==> config.mk <==
export PLATFORM = ihp-sg13g2
export DESIGN_NAME = acc_shared_port_arbiter
export DESIGN_NICKNAME = d
export VERILOG_FILES = /design/src/rtl/acc_shared_port_arbiter_pkg.sv /design/src/rtl/acc_owner_fifo.sv /design/src/rtl/acc_shared_port_arbiter.sv
export SDC_FILE = /design/constraint.sdc
export NUM_CORES = 1
export LEC_CHECK = 0
export ABC_AREA = 1
export BUFFER_PORTS_ARGS = -buffer_cell sg13g2_buf_2
export CORE_AREA = 30 30 93 96
export CTS_CLUSTER_DIAMETER = 80
export DETAILED_ROUTE_END_ITERATION = 10
export DIE_AREA = 0 0 123 126
export PLACE_DENSITY_LB_ADDON = 0.3
export SYNTH_ARGS = -nofsm -noshare
export SYNTH_HDL_FRONTEND = slang
export SYNTH_SLANG_ARGS = --single-unit
export TNS_END_PERCENT = 20
==> constraint.sdc <==
create_clock -name clk_i -period 2.25 [get_ports clk_i]
set_input_delay 0.3375 -clock clk_i [delete_from_list [all_inputs] [get_ports clk_i]]
set_output_delay 0.3375 -clock clk_i [all_outputs]
set_load 0.01 [all_outputs]
==> src/rtl/acc_shared_port_arbiter_pkg.sv <==
// ------------------------------------------------------------------
// acc_shared_port_arbiter_pkg : width helpers for the shared-port arbiter
// Rev 1.0
// ------------------------------------------------------------------
`default_nettype none

package acc_shared_port_arbiter_pkg;

    // Index width never collapses to zero, even for a single entry.
    function automatic int unsigned idx_width(input int unsigned n);
        return (n > 1) ? $clog2(n) : 1;
    endfunction

    function automatic int unsigned cnt_width(input int unsigned n);
        return $clog2(n + 1);
    endfunction

endpackage

`default_nettype wire

==> src/rtl/acc_owner_fifo.sv <==
// ------------------------------------------------------------------
// acc_owner_fifo : in-order FIFO of requester indices
// Rev 1.0
// ------------------------------------------------------------------
`default_nettype none

module acc_owner_fifo
    import acc_shared_port_arbiter_pkg::*;
#(
    parameter int unsigned Width = 1,
    parameter int unsigned Depth = 4
) (
    input  logic                            clk_i,
    input  logic                            rst_ni,
    input  logic                            push_i,
    input  logic [Width-1:0]                data_i,
    input  logic                            pop_i,
    output logic [Width-1:0]                data_o,
    output logic                            full_o,
    output logic                            empty_o,
    output logic [cnt_width(Depth)-1:0]     usage_o
);

    localparam int unsigned PtrW = idx_width(Depth);
    localparam int unsigned CntW = cnt_width(Depth);

    logic [Width-1:0] mem_q [Depth];
    logic [Width-1:0] mem_d [Depth];
    logic [PtrW-1:0]  wr_ptr_q, wr_ptr_d;
    logic [PtrW-1:0]  rd_ptr_q, rd_ptr_d;
    logic [CntW-1:0]  usage_q, usage_d;

    assign data_o  = mem_q[rd_ptr_q];
    assign full_o  = (usage_q == CntW'(Depth));
    assign empty_o = (usage_q == '0);
    assign usage_o = usage_q;

    // Pointers wrap explicitly so non-power-of-two depths work.
    always_comb begin
        mem_d    = mem_q;
        wr_ptr_d = wr_ptr_q;
        rd_ptr_d = rd_ptr_q;
        usage_d  = usage_q;
        if (push_i) begin
            mem_d[wr_ptr_q] = data_i;
            wr_ptr_d = (wr_ptr_q == PtrW'(Depth - 1)) ? '0 : wr_ptr_q + PtrW'(1);
        end
        if (pop_i) begin
            rd_ptr_d = (rd_ptr_q == PtrW'(Depth - 1)) ? '0 : rd_ptr_q + PtrW'(1);
        end
        if (push_i && !pop_i) begin
            usage_d = usage_q + CntW'(1);
        end else if (pop_i && !push_i) begin
            usage_d = usage_q - CntW'(1);
        end
    end

    always_ff @(posedge clk_i or negedge rst_ni) begin
        if (!rst_ni) begin
            for (int i = 0; i < int'(Depth); i++) begin
                mem_q[i] <= '0;
            end
            wr_ptr_q <= '0;
            rd_ptr_q <= '0;
            usage_q  <= '0;
        end else begin
            mem_q    <= mem_d;
            wr_ptr_q <= wr_ptr_d;
            rd_ptr_q <= rd_ptr_d;
            usage_q  <= usage_d;
        end
    end

endmodule

`default_nettype wire

==> src/rtl/acc_shared_port_arbiter.sv <==
// ------------------------------------------------------------------
// acc_shared_port_arbiter : round-robin sharing of one accelerator port
// Rev 1.0
// ------------------------------------------------------------------
`default_nettype none

module acc_shared_port_arbiter
    import acc_shared_port_arbiter_pkg::*;
#(
    parameter int unsigned NumReq         = 2,
    parameter int unsigned MaxOutstanding = 4,
    parameter type         acc_c_req_chan_t = logic,
    parameter type         acc_c_rsp_chan_t = logic
) (
    input  logic                                    clk_i,
    input  logic                                    rst_ni,
    input  acc_c_req_chan_t [NumReq-1:0]            slv_q_i,
    input  logic [NumReq-1:0]                       slv_q_valid_i,
    output logic [NumReq-1:0]                       slv_q_ready_o,
    output acc_c_rsp_chan_t [NumReq-1:0]            slv_p_o,
    output logic [NumReq-1:0]                       slv_p_valid_o,
    input  logic [NumReq-1:0]                       slv_p_ready_i,
    output acc_c_req_chan_t                         mst_q_o,
    output logic                                    mst_q_valid_o,
    input  logic                                    mst_q_ready_i,
    input  acc_c_rsp_chan_t                         mst_p_i,
    input  logic                                    mst_p_valid_i,
    output logic                                    mst_p_ready_o,
    output logic [cnt_width(MaxOutstanding)-1:0]    outstanding_o
);

    localparam int unsigned IdxW = idx_width(NumReq);

    logic [IdxW-1:0] rr_q, rr_d;
    logic            lock_q, lock_d;
    logic [IdxW-1:0] lock_idx_q, lock_idx_d;

    logic            hi_found, lo_found;
    logic [IdxW-1:0] hi_idx, lo_idx;
    logic            gnt_valid;
    logic [IdxW-1:0] gnt_idx;
    logic            q_hs, p_hs;
    logic            fifo_full, fifo_empty;
    logic [IdxW-1:0] head_idx;

    // Round robin: lowest valid index at or above rr_q, else lowest overall.
    always_comb begin
        hi_found = 1'b0;
        lo_found = 1'b0;
        hi_idx   = '0;
        lo_idx   = '0;
        for (int i = 0; i < int'(NumReq); i++) begin
            if (slv_q_valid_i[i]) begin
                if (IdxW'(i) >= rr_q) begin
                    if (!hi_found) begin
                        hi_found = 1'b1;
                        hi_idx   = IdxW'(i);
                    end
                end else if (!lo_found) begin
                    lo_found = 1'b1;
                    lo_idx   = IdxW'(i);
                end
            end
        end
    end

    always_comb begin
        if (lock_q) begin
            gnt_idx   = lock_idx_q;
            gnt_valid = slv_q_valid_i[lock_idx_q];
        end else begin
            gnt_idx   = hi_found ? hi_idx : lo_idx;
            gnt_valid = hi_found | lo_found;
        end
    end

    // Issue is blocked purely on the registered count: no p-to-q path.
    always_comb begin
        mst_q_valid_o = gnt_valid & ~fifo_full;
        mst_q_o       = '0;
        if (gnt_valid) begin
            mst_q_o = slv_q_i[gnt_idx];
        end
        slv_q_ready_o = '0;
        for (int i = 0; i < int'(NumReq); i++) begin
            slv_q_ready_o[i] = mst_q_ready_i & ~fifo_full & gnt_valid & (gnt_idx == IdxW'(i));
        end
    end

    assign q_hs = mst_q_valid_o & mst_q_ready_i;

    always_comb begin
        rr_d       = rr_q;
        lock_d     = lock_q;
        lock_idx_d = lock_idx_q;
        if (q_hs) begin
            rr_d   = (gnt_idx == IdxW'(NumReq - 1)) ? '0 : gnt_idx + IdxW'(1);
            lock_d = 1'b0;
        end else if (mst_q_valid_o) begin
            lock_d     = 1'b1;
            lock_idx_d = gnt_idx;
        end
    end

    always_ff @(posedge clk_i or negedge rst_ni) begin
        if (!rst_ni) begin
            rr_q       <= '0;
            lock_q     <= 1'b0;
            lock_idx_q <= '0;
        end else begin
            rr_q       <= rr_d;
            lock_q     <= lock_d;
            lock_idx_q <= lock_idx_d;
        end
    end

    always_comb begin
        mst_p_ready_o = ~fifo_empty & slv_p_ready_i[head_idx];
        slv_p_valid_o = '0;
        for (int i = 0; i < int'(NumReq); i++) begin
            slv_p_o[i]       = mst_p_i;
            slv_p_valid_o[i] = ~fifo_empty & mst_p_valid_i & (head_idx == IdxW'(i));
        end
    end

    assign p_hs = mst_p_valid_i & mst_p_ready_o;

    acc_owner_fifo #(
        .Width (IdxW),
        .Depth (MaxOutstanding)
    ) i_owner_fifo (
        .clk_i   (clk_i),
        .rst_ni  (rst_ni),
        .push_i  (q_hs),
        .data_i  (gnt_idx),
        .pop_i   (p_hs),
        .data_o  (head_idx),
        .full_o  (fifo_full),
        .empty_o (fifo_empty),
        .usage_o (outstanding_o)
    );

    always_ff @(posedge clk_i) begin
        if (rst_ni) begin
            assert (!(mst_p_valid_i && fifo_empty))
                else $error("acc_shared_port_arbiter: response with no outstanding request");
        end
    end

endmodule

`default_nettype wire
# Word level (Yosys, flattened, before mapping)
# Index checks and enable logic that the tools add are counted.
# Widths: inputs -> output; s select.
[word_totals]
ff_bits = 14
latchBits = 0
mem_bits_rw = 0
romBits = 0
in_bits = 11
out_inout_bits = 12
word_cells = 83
mem_count = 0
[op_classes]
addsub = 5
multipliers = 0
div_mod_pow = 0
n_lt_le_gt_ge = 7
n_eq_ne = 3
n_shift = 0
n_mux = 30
n_bitwise = 19
n_reduce_logical = 9
[ops]
columns = ["operator", "n"]
rows = [
  ["$mux 1", 23],
  ["$and 1x1->1", 11],
  ["$ge 3x3->1 const B", 2],
  ["$lt 1x2->1 const B", 3],
  ["$mux 3", 2],
  ["$not 2->3", 2],
  ["$not 1->1", 5],
  ["$add 2x1->2 const B", 2],
  ["$bwmux 4", 1],
  ["$eq 2x2->1 const B", 2],
  ["$mux 2", 2],
  ["$reduce_bool 2->1", 2],
  ["$add 3x1->3 const B", 1],
  ["$eq 3x3->1 const B", 1],
  ["$logic_and 1x1->1", 3],
  ["$logic_not 3->1", 1],
  ["$lt 3x1->1 const B", 1],
  ["$sub 3x1->3 const B", 1],
  ["$bmux 1 s2", 1],
  ["$demux 1 s2", 1],
  ["$logic_not 1->1", 2],
  ["$reduce_and 2->1", 1],
  ["$add 1x1->1 const B", 1],
  ["$ge 1x1->1 const A", 1],
  ["$or 1x1->1", 1],
]

# Depth between registers and ports, before layout
# Gate-level depths: netlist (run 1).
[logic_depth]
ltp_word = 12
depth_mapped = 10
ltp_nobuf = 10

# By module
# From an unflattened synthesis (run 1), not the netlist that was laid out.
[hier_totals]
cells_unflattened = 108
hier_area_um2 = 1515.0
[modules_own_cells]
columns = ["module", "n_inst", "cells_per_inst", "area_per_inst_um2", "seq_area_each_um2"]
rows = [
  ["acc_owner_fifo", 1, 64, 1039.6, 538.9],
  ["acc_shared_port_arbiter", 1, 44, 475.4, 147.0],
]

# Least setup slack after synthesis (run 1)
# Ideal clock, no wire load.
[synth_timing]
path_type = "input to output"
start = "in slv_q_valid_i[1]"
end = "out mst_q_o"
t_arrival_ns = 0.786
required_time_ns = 1.913
path_slack_ns = 1.127
path_stages = 5
path_buffers = 1
path_cell_list = "nor2b_1 a22oi_1 buf_1 o21ai_1 a21oi_1"
[synth_via]
elab_chain_len = 6
elab_cells_between_ends = 11
cone_classes = "10 x mux; 1 x bitwise"
[synth_rtl]
columns = ["item", "line", "rtl"]
rows = [
  ["start: declaration", "acc_shared_port_arbiter.sv:18", "input logic [NumReq-1:0] slv_q_valid_i,"],
  ["$mux 1", "acc_shared_port_arbiter.sv:53", "if (slv_q_valid_i[i]) begin"],
  ["$mux 1", "acc_shared_port_arbiter.sv:72", "gnt_idx = hi_found ? hi_idx : lo_idx;"],
  ["$mux 1", "acc_shared_port_arbiter.sv:68", "if (lock_q) begin"],
  ["$mux 1 (implied by the code) (2 in a row)", "acc_shared_port_arbiter.sv:82", "mst_q_o = slv_q_i[gnt_idx];"],
  ["$mux 1 *", "acc_shared_port_arbiter.sv:81", "if (gnt_valid) begin"],
  ["end: declaration", "acc_shared_port_arbiter.sv:23", "output acc_c_req_chan_t mst_q_o,"],
]
# Mark *: on every way between the ends. The rest lies on a longest branch, timed or not. The select of a mux whose other input is x is not followed.

# Final worst setup path (run 1)
[layout_timing]
start = "reg rr_q"
end = "out mst_q_o"
[layout_via]
elab_chain_len = 10
elab_cells_between_ends = 15
cone_classes = "1 x order compare; 13 x mux; 1 x bitwise"
[layout_rtl]
columns = ["item", "line", "rtl"]
rows = [
  ["start: declaration", "acc_shared_port_arbiter.sv:34", "logic [IdxW-1:0] rr_q, rr_d;"],
  ["start signal: assignment", "acc_shared_port_arbiter.sv:111", "rr_q <= rr_d;"],
  ["$ge 1x1->1 *", "acc_shared_port_arbiter.sv:54", "if (IdxW'(i) >= rr_q) begin"],
  ["$mux 1", "acc_shared_port_arbiter.sv:54", ""],
  ["$mux 1", "acc_shared_port_arbiter.sv:53", ""],
  ["$mux 1", "acc_shared_port_arbiter.sv:55", "if (!hi_found) begin"],
  ["$mux 1", "acc_shared_port_arbiter.sv:53", ""],
  ["$mux 1", "acc_shared_port_arbiter.sv:72", ""],
  ["$mux 1", "acc_shared_port_arbiter.sv:68", ""],
  ["$mux 1 (implied by the code) (2 in a row)", "acc_shared_port_arbiter.sv:82", ""],
  ["$mux 1 *", "acc_shared_port_arbiter.sv:81", ""],
]
# Marked as above.

==> results.cfg, run 1 <==
[status]
status = finished clean

[synthesis]
yosysTopAreaCell = dfrbpq_1
syn_inst = 103
syn_nets = 114
synth.distinct_cells = 20
synth_common_cells = 24 x nand2_1, 14 x dfrbpq_1, 14 x inv_1, 10 x nand3_1, 9 x o21ai_1
syn_area_mm2 = 0.00143
ys_seq_area_frac = 0.479
netlist.area_leader.share = 0.479
synth_area_leaders = dfrbpq_1 48%, nand2_1 12%, nand3_1 6.3%, o21ai_1 5.7%, inv_1 5.3%
yosysMostFrequentCell = nand2_1
avgSynthCellArea_um2 = 13.9
yosysWarningCount = 1
ys_ff_latch = 14
synth-main-ff-cell = dfrbpq_1

[timing]
min_period_ns = 1.38
whs_ns = 0.293
fin_skew_ns = 0.000333
report.final.slew_viol_count = 0
fin_crit_sh = 0.615
drv_fanout = 0
setup_slack_ns = 0.866
setup_viol = 0
final_hold_viol_count = 0
rsz0062_at_grt = no
final.setup.tns_ns = 0
fmax_ghz = 0.722
tightest_slew_ns = 0.206
slew_headroom = 0.918

[cells_and_area]
fin_nets = 137
finish.utilization = 0.405
drive_gt1_frac = 0.226
area_growth_pct = 13.3
antenna_cells_inserted = 0
fillers = 276
fin_area_mm2 = 0.00162

[detailed_routing]
drt-total-wl_um = 2720
dr.pass1.iters = 4
num_vias = 658
ant_nets = 0
drc = 0
vias_per_cell = 5.31
drtIter0Drc = 46
wl_per_cell_um = 22.0

[pwr]
switching_share = 0.326
pwr-share-comb = 0.386
p_int_uw = 686
powerDensity_mw_per_mm2 = 628
ir_worst_vdd_mv = 6.47
p_leak_uw = 0.152
pwr-share-seq = 0.540
clockPowerShare = 0.073
p_switching_uw = 332

[cts]
clkTransAtPathRegs_ns = 0.07
cts_resized = 0
cts_buffer_depth = 2
root_buffer = buf_2
post-cts-setup-buffers = 0
clkSinkCount = 14
cts-buffers-inserted = 3
tritoncts = done
cts_hold_buf = 0
clk_latency_ns = 0.17
cts_max_level = 1

[critical_path]
start_kind = register
critical_path_class = register to output pin
arrival_ns = 1.05
cp.required_ns = 1.91
worst-path-max-fanout = 8
cp-end-kind = output pin

[global_route]
grt_max_degree = 9
grt_pass1_wl_um = 4190
grt_pass1_vias = 671
grt_overflow = 0
antenna_found_initial = 0
grtUsageTotal = 0.0246

[min_path]
holdCritPathClass = register to register

[floorplan]
die-height_um = 126
initial_core_util = 0.357
io_pins = 23
row_count = 17
taps = 0
die-area_mm2 = 0.0155
die_w_um = 123
coreArea_mm2 = 0.00401

[place]
io_buffer_count = 19
dp_hpwl_um = 2360
place_area_mm2 = 0.00159
pre_cts_slack_ns = 0.857
place_congestion = 0.513

[job]
max_cap_viol_count = 0
## path summary, 6_finish.rpt
kind                                           from                        to  slack [ns]  depth (start not counted)
setup / recovery                               rr_q                   mst_q_o        0.87                          7
hold / removal             i_owner_fifo.wr_ptr_q[0]  i_owner_fifo.wr_ptr_q[0]        0.29                          1
setup reg to reg            i_owner_fifo.usage_o[0]   i_owner_fifo.usage_o[2]        1.03                          8
hold reg to reg            i_owner_fifo.wr_ptr_q[0]  i_owner_fifo.wr_ptr_q[0]        0.29                          1
max in group asynchronous                    rst_ni  i_owner_fifo.wr_ptr_q[0]        1.57                          2
min in group asynchronous                    rst_ni  i_owner_fifo.rd_ptr_q[0]        0.40                          1
## flip-flops by register name (all words and copies together), names as in the netlist
signal and count:
i_owner_fifo.mem_q 4, i_owner_fifo.usage_o 3, i_owner_fifo.rd_ptr_q 2, i_owner_fifo.wr_ptr_q 2
lock_idx_q 1, lock_q 1, rr_q 1
## cells by family (layout without fill, tap and decap cells)
family | Yosys count | after routing | synth area share
compound gates | 16 | 16 | 0.103
xor+xnor | 6 | 6 | 0.0608
buf+inv | 20 | 41 | 0.0875
flops | 14 | 14 | 0.479
simple gates | 47 | 47 | 0.270
## stage by stage
| stage | power (uW) | std cells |
|---|---|---|
| after global placement | 950 | 121 |
| after floorplan | 823 | 103 |
| after detailed placement | 965 | 121 |
| after global routing | 1090 | 124 |
| after CTS | 1030 | 124 |
| final | 1020 | 124 |
## worst max-delay path: stages (launching register included)
cell      delay [ns]
dfrbpq_1        0.19
inv_1           0.04
nand2_1         0.05
a22oi_1         0.11
buf_1           0.20
o21ai_1         0.09
a21oi_1         0.08
buf_2           0.11
## layout make-up
type	instances	area (um^2)	area share
Clock buffer	3	27.2	0.0168
Sequential cell	14	686	0.423
Multi-Input combinational cell	69	621	0.383
Timing Repair Buffer	22	194	0.120
Inverter	16	94.3	0.0582
## placed cells by master, fill, tap and decap left out, types with 2 or more instances in the layout
cell	count
a21oi_1	6
inv_1	14
nand2_2	2
buf_2	22
dfrbpq_1	14
nand2_1	24
buf_1	3
nand3_1	10
nor2b_1	2
nor2_1	5
o21ai_1	9
xnor2_1	5
## metal layers
layer   track usage  routed length, um
Metal2       0.0604               1410
Metal3       0.0405               1280
Metal4            0                 29
Metal5            0                  0
## power groups by stage
| stage | clock network [uW] | logic (uW) | registers [uW] |
|---|---|---|---|
| floorplan | 0 | 270 | 553 |
| global placement | 0 | 391 | 559 |
| detailed placement | 0 | 404 | 560 |
| CTS | 76.6 | 404 | 554 |
| global route | 84.0 | 446 | 564 |
| finish | 74.8 | 393 | 550 |
Note: power is estimated with default switching activity, not from simulation.
==> run 2, diff against run 1 <==
--- a/config.mk
+++ b/config.mk
@@ -5,7 +5,7 @@
 export SDC_FILE = /design/constraint.sdc
 export NUM_CORES = 1
 export LEC_CHECK = 0
-export ABC_AREA = 1
+export ABC_AREA = 0
 export BUFFER_PORTS_ARGS = -buffer_cell sg13g2_buf_2
 export CORE_AREA = 30 30 93 96
 export CTS_CLUSTER_DIAMETER = 80
==> constraint.sdc (replaced) <==
create_clock -name clk_i -period 1.45 [get_ports clk_i]
set_input_delay 0.2175 -clock clk_i [delete_from_list [all_inputs] [get_ports clk_i]]
set_output_delay 0.2175 -clock clk_i [all_outputs]
set_load 0.01 [all_outputs]
==> results.cfg, run 2 <==
[synthesis]
synth_compound_area_frac = 0.0591
yosysTopAreaCell = dfrbpq_1
syn_inst = 76
synth_xor_area_frac = 0.0720
synthSimpleGateAreaFrac = 0.203
synth_common_cells = 14 x dfrbpq_1, 7 x xnor2_1, 6 x mux2_1, 5 x inv_1, 5 x nand2_1
syn_area_mm2 = 0.00141
ys_seq_area_frac = 0.486
yosysMostFrequentCell = dfrbpq_1
yosysWarningCount = 1
synth_area_leaders = dfrbpq_1 49%, mux2_1 7.7%, xnor2_1 7.2%, mux2_2 2.8%, mux4_1 2.7%
avgSynthCellArea_um2 = 18.6
synth.distinct_cells = 24
ys_ff_latch = 14
synth_mux_area_frac = 0.132
netlist.area_leader.share = 0.486
synth-main-ff-cell = dfrbpq_1
synth_comb_area_leader = simple AND/OR/NAND/NOR gates
syn_nets = 87

[pwr]
ir_worst_vdd_mv = 3.71
powerDensity_mw_per_mm2 = 963
p_leak_uw = 0.152

[floorplan]
die-area_mm2 = 0.0155
die_w_um = 123
initial_core_util = 0.352
die-height_um = 126
coreArea_mm2 = 0.00401
io_pins = 23
row_count = 17
taps = 0

[cells_and_area]
largest-register = i_owner_fifo.mem_q
final_cell_mix = 22 x buf_2, 13 x dfrbpq_1, 8 x buf_1, 7 x xnor2_1, 6 x mux2_1
area_growth_pct = 16.8
largest_register_ffs = 4
fin_cells = 103
fin_nets = 116
mostFrequentLayoutCell = buf_2
antenna_cells_inserted = 0
drive_gt1_frac = 0.301

[timing]
fmax_ghz = 0.749
slew_headroom = 0.908
setup_viol = 0
rsz0062_at_grt = no
final_hold_viol_count = 0
final.setup.tns_ns = 0
fin_skew_ns = 0.00931
drv_fanout = 0
min_period_ns = 1.34
tightest_slew_ns = 0.231
fin_crit_sh = 0.921
report.final.slew_viol_count = 0

[critical_path]
worst-path-max-fanout = 7
cp-end-kind = output pin
critical_path_class = register to output pin
start_kind = register
arrival_ns = 1.12
cp.required_ns = 1.23

[cts]
clk_latency_ns = 0.18
cts-buffers-inserted = 3
cts_max_level = 1
root_buffer = buf_2
cts_buffer_depth = 2
clkSinkCount = 14
clkTransAtPathRegs_ns = 0.08
tritoncts = done

[place]
dp_hpwl_um = 2210
io_buffer_count = 19
place_congestion = 0.526
dp.cells = 94

[global_route]
grt_pass1_wl_um = 4080
antenna_found_initial = 0
grt_overflow = 0
grt_pass1_vias = 612
grtUsageTotal = 0.0244
grt_max_degree = 9

[detailed_routing]
num_vias = 590
drc = 0
vias_per_cell = 5.73
dr.pass1.iters = 4
drtIter0Drc = 24
wl_per_cell_um = 26.4
drt-total-wl_um = 2720
ant_nets = 0

[status]
status = finished clean

[job]
max_cap_viol_count = 0

[min_path]
holdCritPathClass = input pin to async pin
[run 2: report_power, final]
group	total [uW]	internal, uW	switching [uW]
clock	119	41.8	77.2
sequential	904	778	126
combinational	565	324	241
total	1590	1140	444
[run 2: area by class of cell]
class                      instances  area (um^2)
sequential                        14          688
fill                             264         2360
timing repair buffer              27          230
multi-input combinational         53          659
inverter                           6         45.4
clock buffer                       3         27.2
[run 2: stage by stage]
stage          hold slack, ns  area [um^2]  total power [uW]  worst slack (ns)  utilization
6_report                0.270         1650              1590             0.114        0.411
5_1_grt                 0.261         1650              1680           0.00353        0.411
4_1_cts                 0.265         1600              1590           0.00845        0.400
3_5_place_dp            0.293         1580              1480             0.224        0.393
3_3_place_gp            0.279         1580              1460             0.264        0.393
2_1_floorplan           0.268         1410              1280             0.394            -
[run 2: cell families (layout without fill, tap and decap cells)]
| family | Yosys count | after routing |
|---|---|---|
| AND/OR/NAND/NOR | 29 | 29 |
| flip-flops | 14 | 14 |
| multiplexers | 9 | 9 |
| buffers and inverters | 9 | 36 |
| AO/OA/AOI/OAI | 8 | 8 |
| XOR/XNOR | 7 | 7 |
[run 2: final timing paths]
path,slack (ns),cells past startpoint,start,end
setup / recovery,0.11,5,lock_idx_q,slv_q_ready_o[1]
hold / removal,0.27,1,rst_ni,lock_idx_q
setup reg to reg,0.28,5,i_owner_fifo.rd_ptr_q[0],i_owner_fifo.usage_o[1]
hold reg to reg,0.31,1,i_owner_fifo.rd_ptr_q[1],i_owner_fifo.rd_ptr_q[1]
max in group asynchronous,0.88,2,rst_ni,i_owner_fifo.wr_ptr_q[1]
min in group clk_i,0.29,3,mst_q_ready_i,lock_idx_q
[run 2: metal layers]
metal   wire (um)  track usage  vias to the layer above
Metal4          6            0                        0
Metal5          0            0                        -
Metal1          -            -                      324
Metal2       1240       0.0520                      262
Metal3       1470       0.0462                        4
[run 2: worst max-delay path, stage by stage, from the launching register on]
cell      delay (ns)
dfrbpq_2        0.22
mux2_1          0.14
o21ai_1         0.13
nor3_2          0.22
and2_1          0.14
buf_2           0.08
[run 2: what timing repair did]
action / CTS / global route
endpoints found under the hold margin: 0 / 0
hold buffers: 0 / 0
setup endpoints to repair: 0 / 2
setup buffers: 0 / 6
gates resized for setup: 0 / 1
